**src/rtl/m_ext_pkg.sv**
```systemverilog
// rtl/m_ext_pkg.sv - shared types and constants for the RV32M sequencer
// Purpose: funct3 operation encodings, sequencer state encoding and the
//          architectural constants used by the divide special cases.
// Ports:   none (package).
package m_ext_pkg;

  typedef enum logic [2:0] {
    OP_MUL    = 3'b000,
    OP_MULH   = 3'b001,
    OP_MULHSU = 3'b010,
    OP_MULHU  = 3'b011,
    OP_DIV    = 3'b100,
    OP_DIVU   = 3'b101,
    OP_REM    = 3'b110,
    OP_REMU   = 3'b111
  } m_op_t;

  typedef enum logic [1:0] {
    S_IDLE = 2'd0,
    S_RUN  = 2'd1,
    S_DONE = 2'd2
  } seq_state_t;

  // Quotient returned for any divide by zero.
  localparam logic [31:0] DIV_ZERO_Q = '1;
  // Most negative 32-bit value; DIV INT_MIN / -1 overflows to itself.
  localparam logic [31:0] INT_MIN    = 32'h8000_0000;

endpackage

```
**src/rtl/m_ext_resolve.sv**
```systemverilog
// rtl/m_ext_resolve.sv - combinational operand extension, special cases and result select
// Purpose: extends rs1/rs2 to XLEN+1 bits for the core, detects the divide
//          cases resolved without the core (and their values), and picks
//          the architectural result out of the core's {Aval, Bval} pair.
// Ports:   funct3      operation
//          rs1, rs2    architectural operands
//          aval, bval  core high half / remainder, low half / quotient
//          op_a, op_b  extended core operands
//          special     divide by zero or signed overflow
//          bypass      result for the special case
//          sel_result  result selected from aval/bval
module m_ext_resolve
  import m_ext_pkg::*;
#(
  parameter int XLEN = 32
) (
  input  logic [2:0]      funct3,
  input  logic [XLEN-1:0] rs1,
  input  logic [XLEN-1:0] rs2,
  input  logic [XLEN:0]   aval,
  input  logic [XLEN:0]   bval,
  output logic [XLEN:0]   op_a,
  output logic [XLEN:0]   op_b,
  output logic            special,
  output logic [XLEN-1:0] bypass,
  output logic [XLEN-1:0] sel_result
);

  m_op_t op;
  logic  sgn_a;
  logic  sgn_b;
  logic  div_zero;
  logic  div_ovf;
  logic  unused_aval_msb;

  assign op = m_op_t'(funct3);

  // rs1 is signed for everything except the unsigned-only forms; rs2 is
  // signed only where both operands are signed.
  assign sgn_a = (op != OP_MULHU) && (op != OP_DIVU) && (op != OP_REMU);
  assign sgn_b = (op == OP_MUL) || (op == OP_MULH) || (op == OP_DIV) || (op == OP_REM);

  assign op_a = {sgn_a & rs1[XLEN-1], rs1};
  assign op_b = {sgn_b & rs2[XLEN-1], rs2};

  // funct3[2] marks divide/remainder, funct3[1] remainder, funct3[0] unsigned.
  assign div_zero = funct3[2] && (rs2 == '0);
  assign div_ovf  = funct3[2] && !funct3[0] && (rs1 == INT_MIN) && (rs2 == '1);
  assign special  = div_zero || div_ovf;

  always_comb begin
    bypass = '0;
    if (div_zero) begin
      bypass = funct3[1] ? rs1 : DIV_ZERO_Q;
    end else if (div_ovf) begin
      bypass = funct3[1] ? '0 : INT_MIN;
    end
  end

  // The product spans {aval, bval}; its upper word straddles the two halves.
  always_comb begin
    sel_result = aval[XLEN-1:0];
    case (op)
      OP_MUL, OP_DIV, OP_DIVU:      sel_result = bval[XLEN-1:0];
      OP_MULH, OP_MULHSU, OP_MULHU: sel_result = {aval[XLEN-2:0], bval[XLEN]};
      default:                      sel_result = aval[XLEN-1:0];
    endcase
  end

  assign unused_aval_msb = aval[XLEN];

endmodule

```
**src/rtl/m_ext_sequencer.sv**
```systemverilog
// rtl/m_ext_sequencer.sv - RV32M issue/retire sequencer for the shared mul/div core
// Purpose: launches the shift-add core for MUL*/DIV*/REM* instructions in EX,
//          resolves divide corner cases locally and stalls the pipeline
//          until the result is valid.
// Ports:   clk, rst                 clock, asynchronous active-high reset
//          req_valid, funct3        M instruction present in EX and its op
//          rs1, rs2                 operands (stable while stalled)
//          hold                     downstream stall, freezes core and result
//          stall_o                  stall request to the pipeline
//          result_valid, result     rd write data
//          mul_run/opA/opB/div      core launch interface
//          mul_stall                core freeze (= hold)
//          mul_Aval/Bval/resp/ready core response interface
// Option:  MULDIV_RESULT_REUSE_EN keeps the last core result so that a
//          request with identical extended operands and divide flag
//          (MULH+MUL, DIV+REM pairs) completes without relaunching.
module m_ext_sequencer
  import m_ext_pkg::*;
#(
  parameter int XLEN = 32
) (
  input  logic            clk,
  input  logic            rst,
  input  logic            req_valid,
  input  logic [2:0]      funct3,
  input  logic [XLEN-1:0] rs1,
  input  logic [XLEN-1:0] rs2,
  input  logic            hold,
  output logic            stall_o,
  output logic            result_valid,
  output logic [XLEN-1:0] result,
  output logic            mul_run,
  output logic [XLEN:0]   mul_opA,
  output logic [XLEN:0]   mul_opB,
  output logic            mul_div,
  output logic            mul_stall,
  input  logic [XLEN:0]   mul_Aval,
  input  logic [XLEN:0]   mul_Bval,
  input  logic            mul_resp,
  input  logic            mul_ready
);

  seq_state_t      state;
  logic            flushed;
  logic [XLEN:0]   op_a;
  logic [XLEN:0]   op_b;
  logic            special;
  logic [XLEN-1:0] bypass;
  logic [XLEN-1:0] sel_result;
  logic [XLEN:0]   sel_aval;
  logic [XLEN:0]   sel_bval;
  logic            reuse_hit;
  logic            core_done;
  logic            discard;

  m_ext_resolve #(.XLEN(XLEN)) u_resolve (
    .funct3     (funct3),
    .rs1        (rs1),
    .rs2        (rs2),
    .aval       (sel_aval),
    .bval       (sel_bval),
    .op_a       (op_a),
    .op_b       (op_b),
    .special    (special),
    .bypass     (bypass),
    .sel_result (sel_result)
  );

  assign core_done = (state == S_RUN) && mul_resp;
  // Once req_valid has dropped during RUN the instruction was flushed; the
  // core still runs to completion but its answer belongs to nobody.
  assign discard   = flushed || !req_valid;

  assign stall_o   = req_valid && (state != S_DONE) && !rst;
  assign mul_stall = hold;

`ifdef MULDIV_RESULT_REUSE_EN
  logic          cache_valid;
  logic          cache_div;
  logic [XLEN:0] cache_a;
  logic [XLEN:0] cache_b;
  logic [XLEN:0] cache_aval;
  logic [XLEN:0] cache_bval;

  always_ff @(posedge clk or posedge rst) begin
    if (rst) begin
      cache_valid <= 1'b0;
      cache_div   <= 1'b0;
      cache_a     <= '0;
      cache_b     <= '0;
      cache_aval  <= '0;
      cache_bval  <= '0;
    end else if (core_done) begin
      if (discard) begin
        cache_valid <= 1'b0;
      end else begin
        cache_valid <= 1'b1;
        cache_div   <= mul_div;
        cache_a     <= mul_opA;
        cache_b     <= mul_opB;
        cache_aval  <= mul_Aval;
        cache_bval  <= mul_Bval;
      end
    end
  end

  assign reuse_hit = cache_valid && (op_a == cache_a) && (op_b == cache_b) &&
                     (funct3[2] == cache_div);
  // In IDLE the selector re-reads the cached pair for the new funct3.
  assign sel_aval  = (state == S_RUN) ? mul_Aval : cache_aval;
  assign sel_bval  = (state == S_RUN) ? mul_Bval : cache_bval;
`else
  assign reuse_hit = 1'b0;
  assign sel_aval  = mul_Aval;
  assign sel_bval  = mul_Bval;
`endif

  always_ff @(posedge clk or posedge rst) begin
    if (rst) begin
      state        <= S_IDLE;
      flushed      <= 1'b0;
      mul_run      <= 1'b0;
      mul_div      <= 1'b0;
      mul_opA      <= '0;
      mul_opB      <= '0;
      result       <= '0;
      result_valid <= 1'b0;
    end else begin
      case (state)
        S_IDLE: begin
          if (req_valid) begin
            if (special) begin
              result       <= bypass;
              result_valid <= 1'b1;
              state        <= S_DONE;
            end else if (reuse_hit) begin
              result       <= sel_result;
              result_valid <= 1'b1;
              state        <= S_DONE;
            end else if (mul_ready) begin
              mul_opA <= op_a;
              mul_opB <= op_b;
              mul_div <= funct3[2];
              mul_run <= 1'b1;
              flushed <= 1'b0;
              state   <= S_RUN;
            end
          end
        end
        S_RUN: begin
          if (mul_resp) begin
            mul_run <= 1'b0;
            if (discard) begin
              state <= S_IDLE;
            end else begin
              result       <= sel_result;
              result_valid <= 1'b1;
              state        <= S_DONE;
            end
          end else if (!req_valid) begin
            flushed <= 1'b1;
          end
        end
        S_DONE: begin
          // mul_run is already low here, so every launch is a fresh rising edge.
          if (!hold) begin
            result_valid <= 1'b0;
            state        <= S_IDLE;
          end
        end
        default: state <= S_IDLE;
      endcase
    end
  end

endmodule
```
**config.mk**
```make
export PLATFORM = ihp-sg13g2
export DESIGN_NAME = m_ext_sequencer
export DESIGN_NICKNAME = d
export VERILOG_FILES = /design/src/rtl/m_ext_pkg.sv /design/src/rtl/m_ext_resolve.sv /design/src/rtl/m_ext_sequencer.sv
export SDC_FILE = /design/constraint.sdc
export NUM_CORES = 1
export LEC_CHECK = 0
export BUFFER_PORTS_ARGS = -buffer_cell sg13g2_buf_2
export CAP_MARGIN = 20
export CORE_MARGIN = 35
export CORE_UTILIZATION = 47
export CTS_BUF_LIST = sg13g2_buf_4 sg13g2_buf_8
export CTS_CLUSTER_SIZE = 6
export DETAILED_ROUTE_END_ITERATION = 8
export PLACE_DENSITY = 0.79
export SLEW_MARGIN = 5
export SYNTH_ARGS = -nofsm -noshare
export SYNTH_HDL_FRONTEND = slang
export SYNTH_SLANG_ARGS = --single-unit
export TNS_END_PERCENT = 20
```
**constraint.sdc**
```tcl
create_clock -name clk -period 2 [get_ports clk]
set_input_delay 0.1 -clock clk [delete_from_list [all_inputs] [get_ports clk]]
set_output_delay 0.1 -clock clk [all_outputs]
set_load 0.03 [all_outputs]
```
### Word level (Yosys, flattened, before mapping)

Index checks and enable logic that the tools add are counted.

| word-level totals | value |
|---|---|
| RAM bits | 0 |
| input port bits | 139 |
| ROM bits | 0 |
| bits in registers | 104 |
| output and inout port bits | 103 |
| bits in latches | 0 |
| memories | 0 |

| operators by class | value |
|---|---|
| equal/unequal tests | 24 |
| bitwise operators | 3 |
| divide/modulo/power cells | 0 |
| reduce and logical (&&, ||, !) cells | 29 |
| $lt $le $gt $ge | 0 |
| shift-type cells | 0 |
| muxes and demuxes | 34 |
| add/sub/neg operators | 0 |
| $mul | 0 |

Operators with widths:

| operator | number |
|---|---|
| two-way mux 32 bit | 8 |
| one-hot mux 32 bit (2 select lines) | 2 |
| equality test 32 bit (second input constant) | 2 |
| zero test 32 bit | 1 |
| inequality test 2 bit (second input constant) | 10 |
| two-way mux 1 bit | 14 |
| two-way mux 2 bit | 6 |
| AND reduction 6 bit | 2 |
| AND reduction 5 bit | 2 |
| equality test 3 bit (second input constant) | 3 |
| inequality test 3 bit (second input constant) | 3 |
| logical AND 1 bit | 8 |
| AND reduction 4 bit | 2 |
| equality test 3 x 2 -> 1 bit (second input constant) | 2 |
| one-hot mux 2 bit (3 select lines) | 1 |
| OR reduction 3 bit | 2 |
| logical OR 1 bit | 5 |
| one-hot mux 1 bit (2 select lines) | 2 |
| equality test 3 x 1 -> 1 bit (second input constant) | 1 |
| zero test 1 bit | 3 |
| zero test 3 bit | 1 |
| inequality test 3 x 2 -> 1 bit (second input constant) | 1 |
| one-hot mux 1 bit (3 select lines) | 1 |
| nonzero test 3 bit | 1 |
| 6 further kinds | 7 |

### Longest topological paths before layout

Gate-level depths: netlist of the first run.

| depth | value |
|---|---|
| depth after elaboration | 9 |
| mapped depth | 9 |

### Hierarchy

Synthesis of the first run repeated with hierarchy kept, for this count alone.

| unflattened totals | value |
|---|---|
| cells, all modules | 603 |
| area total of the unflattened synthesis | 10983.1 sq um |

Modules (own cells, without submodules):

| module | times used | cells each | area an instance (sq um) |
|---|---|---|---|
| m_ext_sequencer | 1 | 279 | 8123.0 |
| m_ext_resolve | 1 | 324 | 2860.1 |

### Worst setup path after synthesis of the first run

No wires, ideal clock.

| timing | value |
|---|---|
| path type | input -> register |
| start | in rs2[5] |
| end | reg result[0] |
| arrival time | 1.095 ns |
| data required time | 1.878 ns |
| setup slack | 0.783 ns |
| library setup time | 0.122 ns |
| stages | 8 |
| cells stage by stage | and4_1 -> nand4_1 -> nor4_2 -> nand3_1 -> o21ai_1 -> buf_8 -> buf_16 -> mux2_1 |

| on the way | value |
|---|---|
| word-level cells in the longest chain between the ends | 7 |

RTL lines:

| item | RTL line | text |
|---|---|---|
| start, declared | m_ext_sequencer.sv:27 | `input logic [XLEN-1:0] rs2,` |
| equality test 32 bit | m_ext_resolve.sv:48 | `assign div_ovf = funct3[2] && !funct3[0] && (rs1 == INT_MIN) && (rs2 == '1);` |
| logical AND 1 bit | m_ext_resolve.sv:48 |  |
| two-way mux 32 bit | m_ext_resolve.sv:55 | `end else if (div_ovf) begin` |
| two-way mux 32 bit | m_ext_resolve.sv:53 | `if (div_zero) begin` |
| two-way mux 32 bit | m_ext_sequencer.sv:132 | `if (special) begin` |
| two-way mux 32 bit | m_ext_sequencer.sv:131 | `if (req_valid) begin` |
| one-hot mux 32 bit (2 select lines) | m_ext_sequencer.sv:129 | `case (state)` |
| end signal, assigned | m_ext_sequencer.sv:133 | `result <= bypass;` |
| end signal, assigned | m_ext_sequencer.sv:137 | `result <= sel_result;` |
| end signal, assigned | m_ext_sequencer.sv:156 | `result <= sel_result;` |
| end, declared | m_ext_sequencer.sv:31 | `output logic [XLEN-1:0] result,` |

Parallel ways exist; a longest one is shown, timed or not. The select of a mux whose other input is x is not followed.
A chain may end at the register's enable or synchronous reset.

### Worst setup path after layout of the first run

| timing | value |
|---|---|
| start | in rs1[21] |
| end | reg result[12] |

| on the way | value |
|---|---|
| word-level cells in the longest chain between the ends | 8 |

RTL lines:

| item | RTL line | text |
|---|---|---|
| start, declared | m_ext_sequencer.sv:26 | `input logic [XLEN-1:0] rs1,` |
| equality test 32 bit * | m_ext_resolve.sv:48 |  |
| logical AND 1 bit * (2 in a row) | m_ext_resolve.sv:48 |  |
| two-way mux 32 bit | m_ext_resolve.sv:55 |  |
| two-way mux 32 bit | m_ext_resolve.sv:53 |  |
| two-way mux 32 bit | m_ext_sequencer.sv:132 |  |
| two-way mux 32 bit | m_ext_sequencer.sv:131 |  |
| one-hot mux 32 bit (2 select lines) | m_ext_sequencer.sv:129 |  |

Every way passes the cells marked *; elsewhere a longest branch is shown, timed or not. The select of a mux whose other input is x is not followed.

==> metrics, run 1 <==
outcome=finished, violations left; violations in the final reports=fanout limit; max-capacitance violation count=0; actual transition at the worst max-transition pin=284 ps; number of cells after detailed placement=roughly 860; Final setup viols=0; number of pins exceeding their max-slew limit in the final report=0; area grow syn2layout=22.1%; Worst Setup End Kind=flop; clock latency reported for the late side of the worst-skew pair=230 ps; number of unique standard cell types used by synthesis=28; pwr/cell area=584 nW/µm²; Final Worst Setup Slack=between 400 and 500 ps; Metal3 wirelength from detailed routing=approximately 16 mm; worst vdd rail ir drop=around 0.0062 V; CTS Root Cell=sg13g2_buf_8; relative slew slack=0.887; R2R depth=7; number of sinks handled by clock tree synthesis=104; Tapcell Cnt=0; Port Buf Inserts=240; Via density=a little under 6; reg-to-reg critical path startpoint=state[1]$_DFFE_PP0P_; clock tree skew after final layout=roughly 6.4 ps; count of nets after finishing=~1.0k; WHS Endpoint=state[0]$_DFFE_PP0P_; sort of element at the start of the critical path=input port; leakage component of the power=about 650 nW; reg-to-reg slack, setup=around 530 ps; pins over their fanout limit=1; highest metal layer with signal wires=Metal4; Routability Congestion=~0.60; power share of the clock group=0.150; H-Tree Depth=4; hold crit path type=in2reg; Post-Route Utilization=0.592; Warnings, synthesis=1; Post-synth top cells=sg13g2_dfrbpq_1, sg13g2_mux2_1, sg13g2_nor2_1; Reg clk slew, reported paths=30 ps; remaining global-route overflow=0; hold buffer count at CTS=0; net switching power=about 2.2 mW; cell type with the largest total area after synthesis=sg13g2_dfrbpq_1; RSZ-0062 raised after global routing=false; Period minus WS final=between 1500 and 2000 ps; number of top-level pins=~240; syn_nets=between 700 and 800; Seq pwr share=0.535; required time reported for the critical path endpoint=between 2000 and 2500 ps; most frequently used cell type in the post-synthesis netlist=sg13g2_dfrbpq_1; achievable clock frequency=between 600 and 700 MHz; Routed Metal2 length=~15 mm; total routing usage reported by global routing=0.0841; Pre-antenna DRT Iters=4; number of violations reported at the end of detailed-routing iteration 0=308; clock tree from TritonCTS=built; number of hold-slack violations in the final timing report=0; Initial Utilization=0.485; detailed-route via count=about 5.3k; Longest Clk Path Bufs=2; Cell Area, Synth=10800 µm²; end of the worst register-to-register path=result[12]$_DFFE_PP0P_; first-pass GRT wire length=~44 mm; number of routed nets with antenna violations=0; mean area per synthesized cell=between 15 and 20 µm²; share of total power in combinational logic=0.315; count of state elements after synthesis=approximately 100; cell depth of the worst hold path=2; Cell Int Power=approximately 5.5 mW; final total negative setup slack=0 ps; number of antenna violations at the first check in global routing=0; critical path class=in2reg; part of the Yosys area used for sequential elements=0.472; placeable core region=~22000 µm²; average wire length per cell after detail routing=about 36 µm; aggregate routed wire length=roughly 32 mm; Final Hold Slack=approximately 43 ps; count of cells resized by post-cts repair=0; Detailed Place HPWL=between 20 and 30 mm; # Post-CTS Setup Buffers=0; area share of the leading cell type in the synthesized netlist=0.472; final critical-path share of the clock period=0.768; number of global-route vias before repair=around 5.6k; Arr. time, crit path=around 1700 ps; floorplan die height=about 220 µm; synthesized netlist cell count=approximately 590; worst-case setup slack after placement=roughly 210 ps; maximum number of pins on one net before global-route repair=17; DRC violation count after routing=0; # diodes=0; number of placement rows=39; source of the worst hold timing path=mul_resp; fraction of power spent switching nets=0.286; routed length on Metal4=roughly 910 µm; Cell Count, Final, Fillers Out=~880; share of post-route cells with drive strength above 1=0.322; Critical Path Fanout Max=8; clock buffers created by TritonCTS=17; overall die width=roughly 220 µm; number of filler instances in the final layout=~1.2k; most used flip-flop cell after synthesis=sg13g2_dfrbpq_1; total die area=roughly 49000 µm²; ranking of synthesized cells by area=sg13g2_dfrbpq_1, sg13g2_mux2_1, sg13g2_nor2_1, sg13g2_o21ai_1, sg13g2_or2_1
stage by stage:
step	instance area, µm²	total power, mW
floorplan	10800	5.66
global placement	12800	6.60
detailed placement	12800	6.63
CTS	13200	7.78
global route	13200	8.03
finish	13200	7.71
cell type report:
cell class              instances  area, µm²  share of cell area
multi-input cells             430       4820               0.365
clock buffers                  17        401              0.0304
clock inverters                 8       43.5             0.00330
repair buffers                312       2770               0.210
flip-flops and latches        104       5090               0.386
inverters                      11       63.5             0.00481
power by group through the flow:
stage / registers (mW) / clock network (mW) / logic, mW
2_1_floorplan: 4.82 / 0 / 0.839
3_3_place_gp: 4.15 / 0 / 2.45
3_5_place_dp: 4.15 / 0 / 2.48
4_1_cts: 4.14 / 1.17 / 2.47
5_1_grt: 4.19 / 1.25 / 2.60
6_report: 4.13 / 1.16 / 2.43
critical path, cell delays in order:
cell and delay, ps:
sg13g2_buf_2 70, sg13g2_nor4_1 210, sg13g2_nand3_1 270, sg13g2_nor4_2 160
sg13g2_nand3_1 100, sg13g2_o21ai_1 140, sg13g2_buf_2 160, sg13g2_buf_1 230
sg13g2_mux2_1 210
kinds of logic (layout without fill, tap and decap cells):
| kind of cell | count (synthesis) | after routing | synth area share |
|---|---|---|---|
| and+or+nand+nor | 251 | 251 | 0.211 |
| buffers and inverters | 54 | 348 | 0.0823 |
| muxes | 100 | 100 | 0.168 |
| DFF | 104 | 104 | 0.472 |
| AOI/OAI and AO/OA | 79 | 79 | 0.0677 |
state kept, by name, summed over array words and instances, names as in the netlist:
name,cells
mul_div,1
mul_opB,33
state,2
mul_opA,33
result_valid,1
result,32
mul_run,1
flushed,1
cells in the final DEF (no fill, tap or decap), types with 5 or more instances in the layout:
master             n
sg13g2_dfrbpq_1  104
sg13g2_inv_1      17
sg13g2_buf_8      19
sg13g2_buf_2     251
sg13g2_nor4_1     13
sg13g2_mux2_1    100
sg13g2_nand2_1     5
sg13g2_or2_1      66
sg13g2_nor4_2      5
sg13g2_nor2_1     99
sg13g2_o21ai_1    70
sg13g2_buf_1      56
sg13g2_nand4_1    39
per-layer routing:
metal	track usage	vias to the layer above
Metal1	-	2720
Metal2	0.195	2376
Metal3	0.146	158
Metal4	0	0
Metal5	0	-
worst max path at each step:
| stage | from | endpoint | slack, ps | cells past startpoint |
|---|---|---|---|---|
| finish | rs1[21] | result[12]$_DFFE_PP0P_ | 460 | 9 |
| global route | rs1[21] | mul_opA[30]$_DFFE_PP0P_ | 350 | 9 |
| CTS | rs1[21] | result[12]$_DFFE_PP0P_ | 450 | 9 |
| detailed placement | rs1[21] | result[12]$_DFFE_PP0P_ | 210 | 9 |
| global placement | rs1[21] | mul_opB[11]$_DFFE_PP0P_ | 230 | 8 |
| floorplan | rst | flushed$_DFFE_PP0P_ | 780 | 1 |
Power figures use the tool's default switching activity.
==> run 2: changes to the inputs <==
Clock period 2 ns to 1.3 ns, I/O delays scaled along.
==> metrics, run 2 (synthesis gave the netlist of run 1 again) <==
Reg clk slew, reported paths=30 ps (about the same); Port Buf Inserts=240 (unchanged); clock latency reported for the late side of the worst-skew pair=230 ps (about the same); number of violations reported at the end of detailed-routing iteration 0=353 (+15%); Via density=5.78 (-2.9%); max-capacitance violation count=0 (unchanged); largest stage delay on the critical path=190 ps (-80 ps); H-Tree Depth=4 (unchanged); Tapcell Cnt=0 (unchanged); worst-path cell chain=buf_16, nor4_2, nand3_1, buf_4, nor4_2, nand3_1, o21ai_1, buf_8, buf_2, mux2_1; Multi-input gate area=4840 µm² (+0.45%); DRC violation count after routing=0 (unchanged); final critical-path share of the clock period=1.00; number of routed nets with antenna violations=0 (unchanged); reg-to-reg critical path startpoint=state[1]$_DFFE_PP0P_; number of filler instances in the final layout=1076 (-9.4%); required time reported for the critical path endpoint=1420 ps (-690 ps); Crit path max-delay family=simple AND/OR/NAND/NOR gates; Period minus WS final=about 1300 ps; outcome=finished, violations left; share of post-route cells with drive strength above 1=0.328 (+0.00587); Pre-antenna DRT Iters=5 (+1); number of hold-slack violations in the final timing report=0 (unchanged); Critical Path Fanout Max=8 (unchanged); Arr. time, crit path=1420 ps (-230 ps); detailed-route via count=5643 (+7.4%); count of nets after finishing=1109 (+9.3%); number of pins exceeding their max-slew limit in the final report=0 (unchanged); # diodes=0 (unchanged); leakage component of the power=602 nW (-7.8%); commonest cells after routing, fill and taps aside=sg13g2_buf_2, sg13g2_buf_1, sg13g2_dfrbpq_1, sg13g2_mux2_1, sg13g2_nor2_1; number of sinks handled by clock tree synthesis=104 (unchanged); area grow syn2layout=34.5%; Worst Setup End Kind=flop; worst vdd rail ir drop=0.0110 V (+79%); overall die width=222 µm (unchanged); CTS Root Cell=sg13g2_buf_8; clock tree from TritonCTS=built; hold crit path type=in2reg; Final setup viols=1 (+1); number of top-level pins=242 (unchanged); relative slew slack=0.904 (+0.0177); remaining global-route overflow=0 (unchanged); most common cell after layout, fill and taps aside=sg13g2_buf_2; CP Launch Point=rs1[21]; Critical path buffers and inverters=4 (+1); total die area=49100 µm² (unchanged); Final Worst Setup Slack=-5.22 ps (-469 ps); achievable clock frequency=roughly 770 MHz; Initial Utilization=0.485 (unchanged); area taken by flip-flops and latches=5090 µm² (unchanged); critical path class=in2reg; routed length on Metal4=811 µm (-11%); pwr/cell area=836 nW/µm² (+43%); clock tree skew after final layout=5.58 ps (-0.793 ps); number of placement rows=39 (unchanged); number of antenna violations at the first check in global routing=0 (unchanged); first-pass GRT wire length=46.1 mm (+3.9%); source of the worst hold timing path=rs2[14]; Final Total Pwr=12.1 mW (+58%); sort of element at the start of the critical path=input port; pins over their fanout limit=1 (unchanged); average wire length per cell after detail routing=34.3 µm (-5.3%); Longest Clk Path Bufs=2 (unchanged); Cell Count, Final, Fillers Out=976 (+11%); highest-delay cell along the critical path=sg13g2_nand3_1; largest registers=mul_opA: 33 flops, mul_opB: 33 flops, result: 32 flops; maximum number of pins on one net before global-route repair=17 (unchanged); placeable core region=22300 µm² (unchanged); number of global-route vias before repair=5837 (+4.6%); violations in the final reports=fanout limit, setup timing; number of cells after detailed placement=943 (+10%); total routing usage reported by global routing=0.0873 (+0.00321); actual transition at the worst max-transition pin=240 ps (-44.3 ps); floorplan die height=222 µm (unchanged); Routed Metal2 length=16.3 mm (+5.9%); clock buffers created by TritonCTS=17 (unchanged); Detailed Place HPWL=29.0 mm (+5.6%); RSZ-0062 raised after global routing=true; Metal3 wirelength from detailed routing=16.4 mm (+4.6%); Routability Congestion=0.609 (+0.64%); aggregate routed wire length=33.5 mm (+4.8%)
## run 2: cell type report
| class | instances | share of cell area |
|---|---|---|
| Sequential cell | 104 | 0.351 |
| Multi-Input combinational cell | 430 | 0.333 |
| Timing Repair Buffer | 406 | 0.281 |
| Clock buffer | 17 | 0.0276 |
| Inverter | 11 | 0.00437 |
| Clock inverter | 8 | 0.00300 |
## run 2: stage by stage
stage / util / hold slack, ps / setup TNS [ps] / instance area, µm² / setup WS (ps)
4_1_cts: 0.643 / 18.6 / 0 / 14300 / 7.95
5_1_grt: 0.652 / 5.01 / -5200 / 14500 / -81.3
6_report: 0.652 / 40.3 / -5.22 / 14500 / -5.22
2_1_floorplan: - / 146 / 0 / 10800 / 117
3_3_place_gp: 0.622 / 237 / -27230 / 13900 / -293
3_5_place_dp: 0.622 / 244 / -29840 / 13900 / -344
## run 2: worst reg2reg max path, stage delays in order, from the launching register on
cell,delay (ps)
sg13g2_dfrbpq_1,190
sg13g2_nand2b_1,140
sg13g2_a21o_1,140
sg13g2_nor4_2,100
sg13g2_a22oi_1,80
sg13g2_o21ai_1,100
sg13g2_buf_8,160
sg13g2_buf_2,100
sg13g2_mux2_1,160
## run 2: worst paths after layout
path                       slack, ps  cells past startpoint                 endpoint
setup reg to reg                  20                      8   result[12]$_DFFE_PP0P_
max in group asynchronous        750                      4    result[7]$_DFFE_PP0P_
setup / recovery                  -5                     10   result[12]$_DFFE_PP0P_
hold / removal                    40                      2  mul_opB[14]$_DFFE_PP0P_
min in group asynchronous        120                      2   mul_opB[8]$_DFFE_PP0P_
hold reg to reg                  300                      2      mul_run$_DFFE_PP0P_
## run 2: report_power, final
group,switching [mW],internal [mW],total [mW]
clock network,0.785,0.972,1.76
registers,0.425,5.95,6.38
logic,2.26,1.75,4.01
total,3.47,8.68,12.1
## run 2: timing repair
item / 4_1_cts / 5_1_grt
hold buffers: 1 / 2
endpoints found under the setup margin: 89 / 91
pin swaps: 2 / 0
hold endpoints to repair: 1 / 2
gates resized for setup: 1 / 7
setup buffers: 0 / 5
## run 2: metal layers
layer	track usage	part of all wire	up-vias
Metal5	0	0.000090	-
Metal3	0.154	0.49	162
Metal1	-	-	2918
Metal2	0.200	0.49	2561
Metal4	0	0.024	2
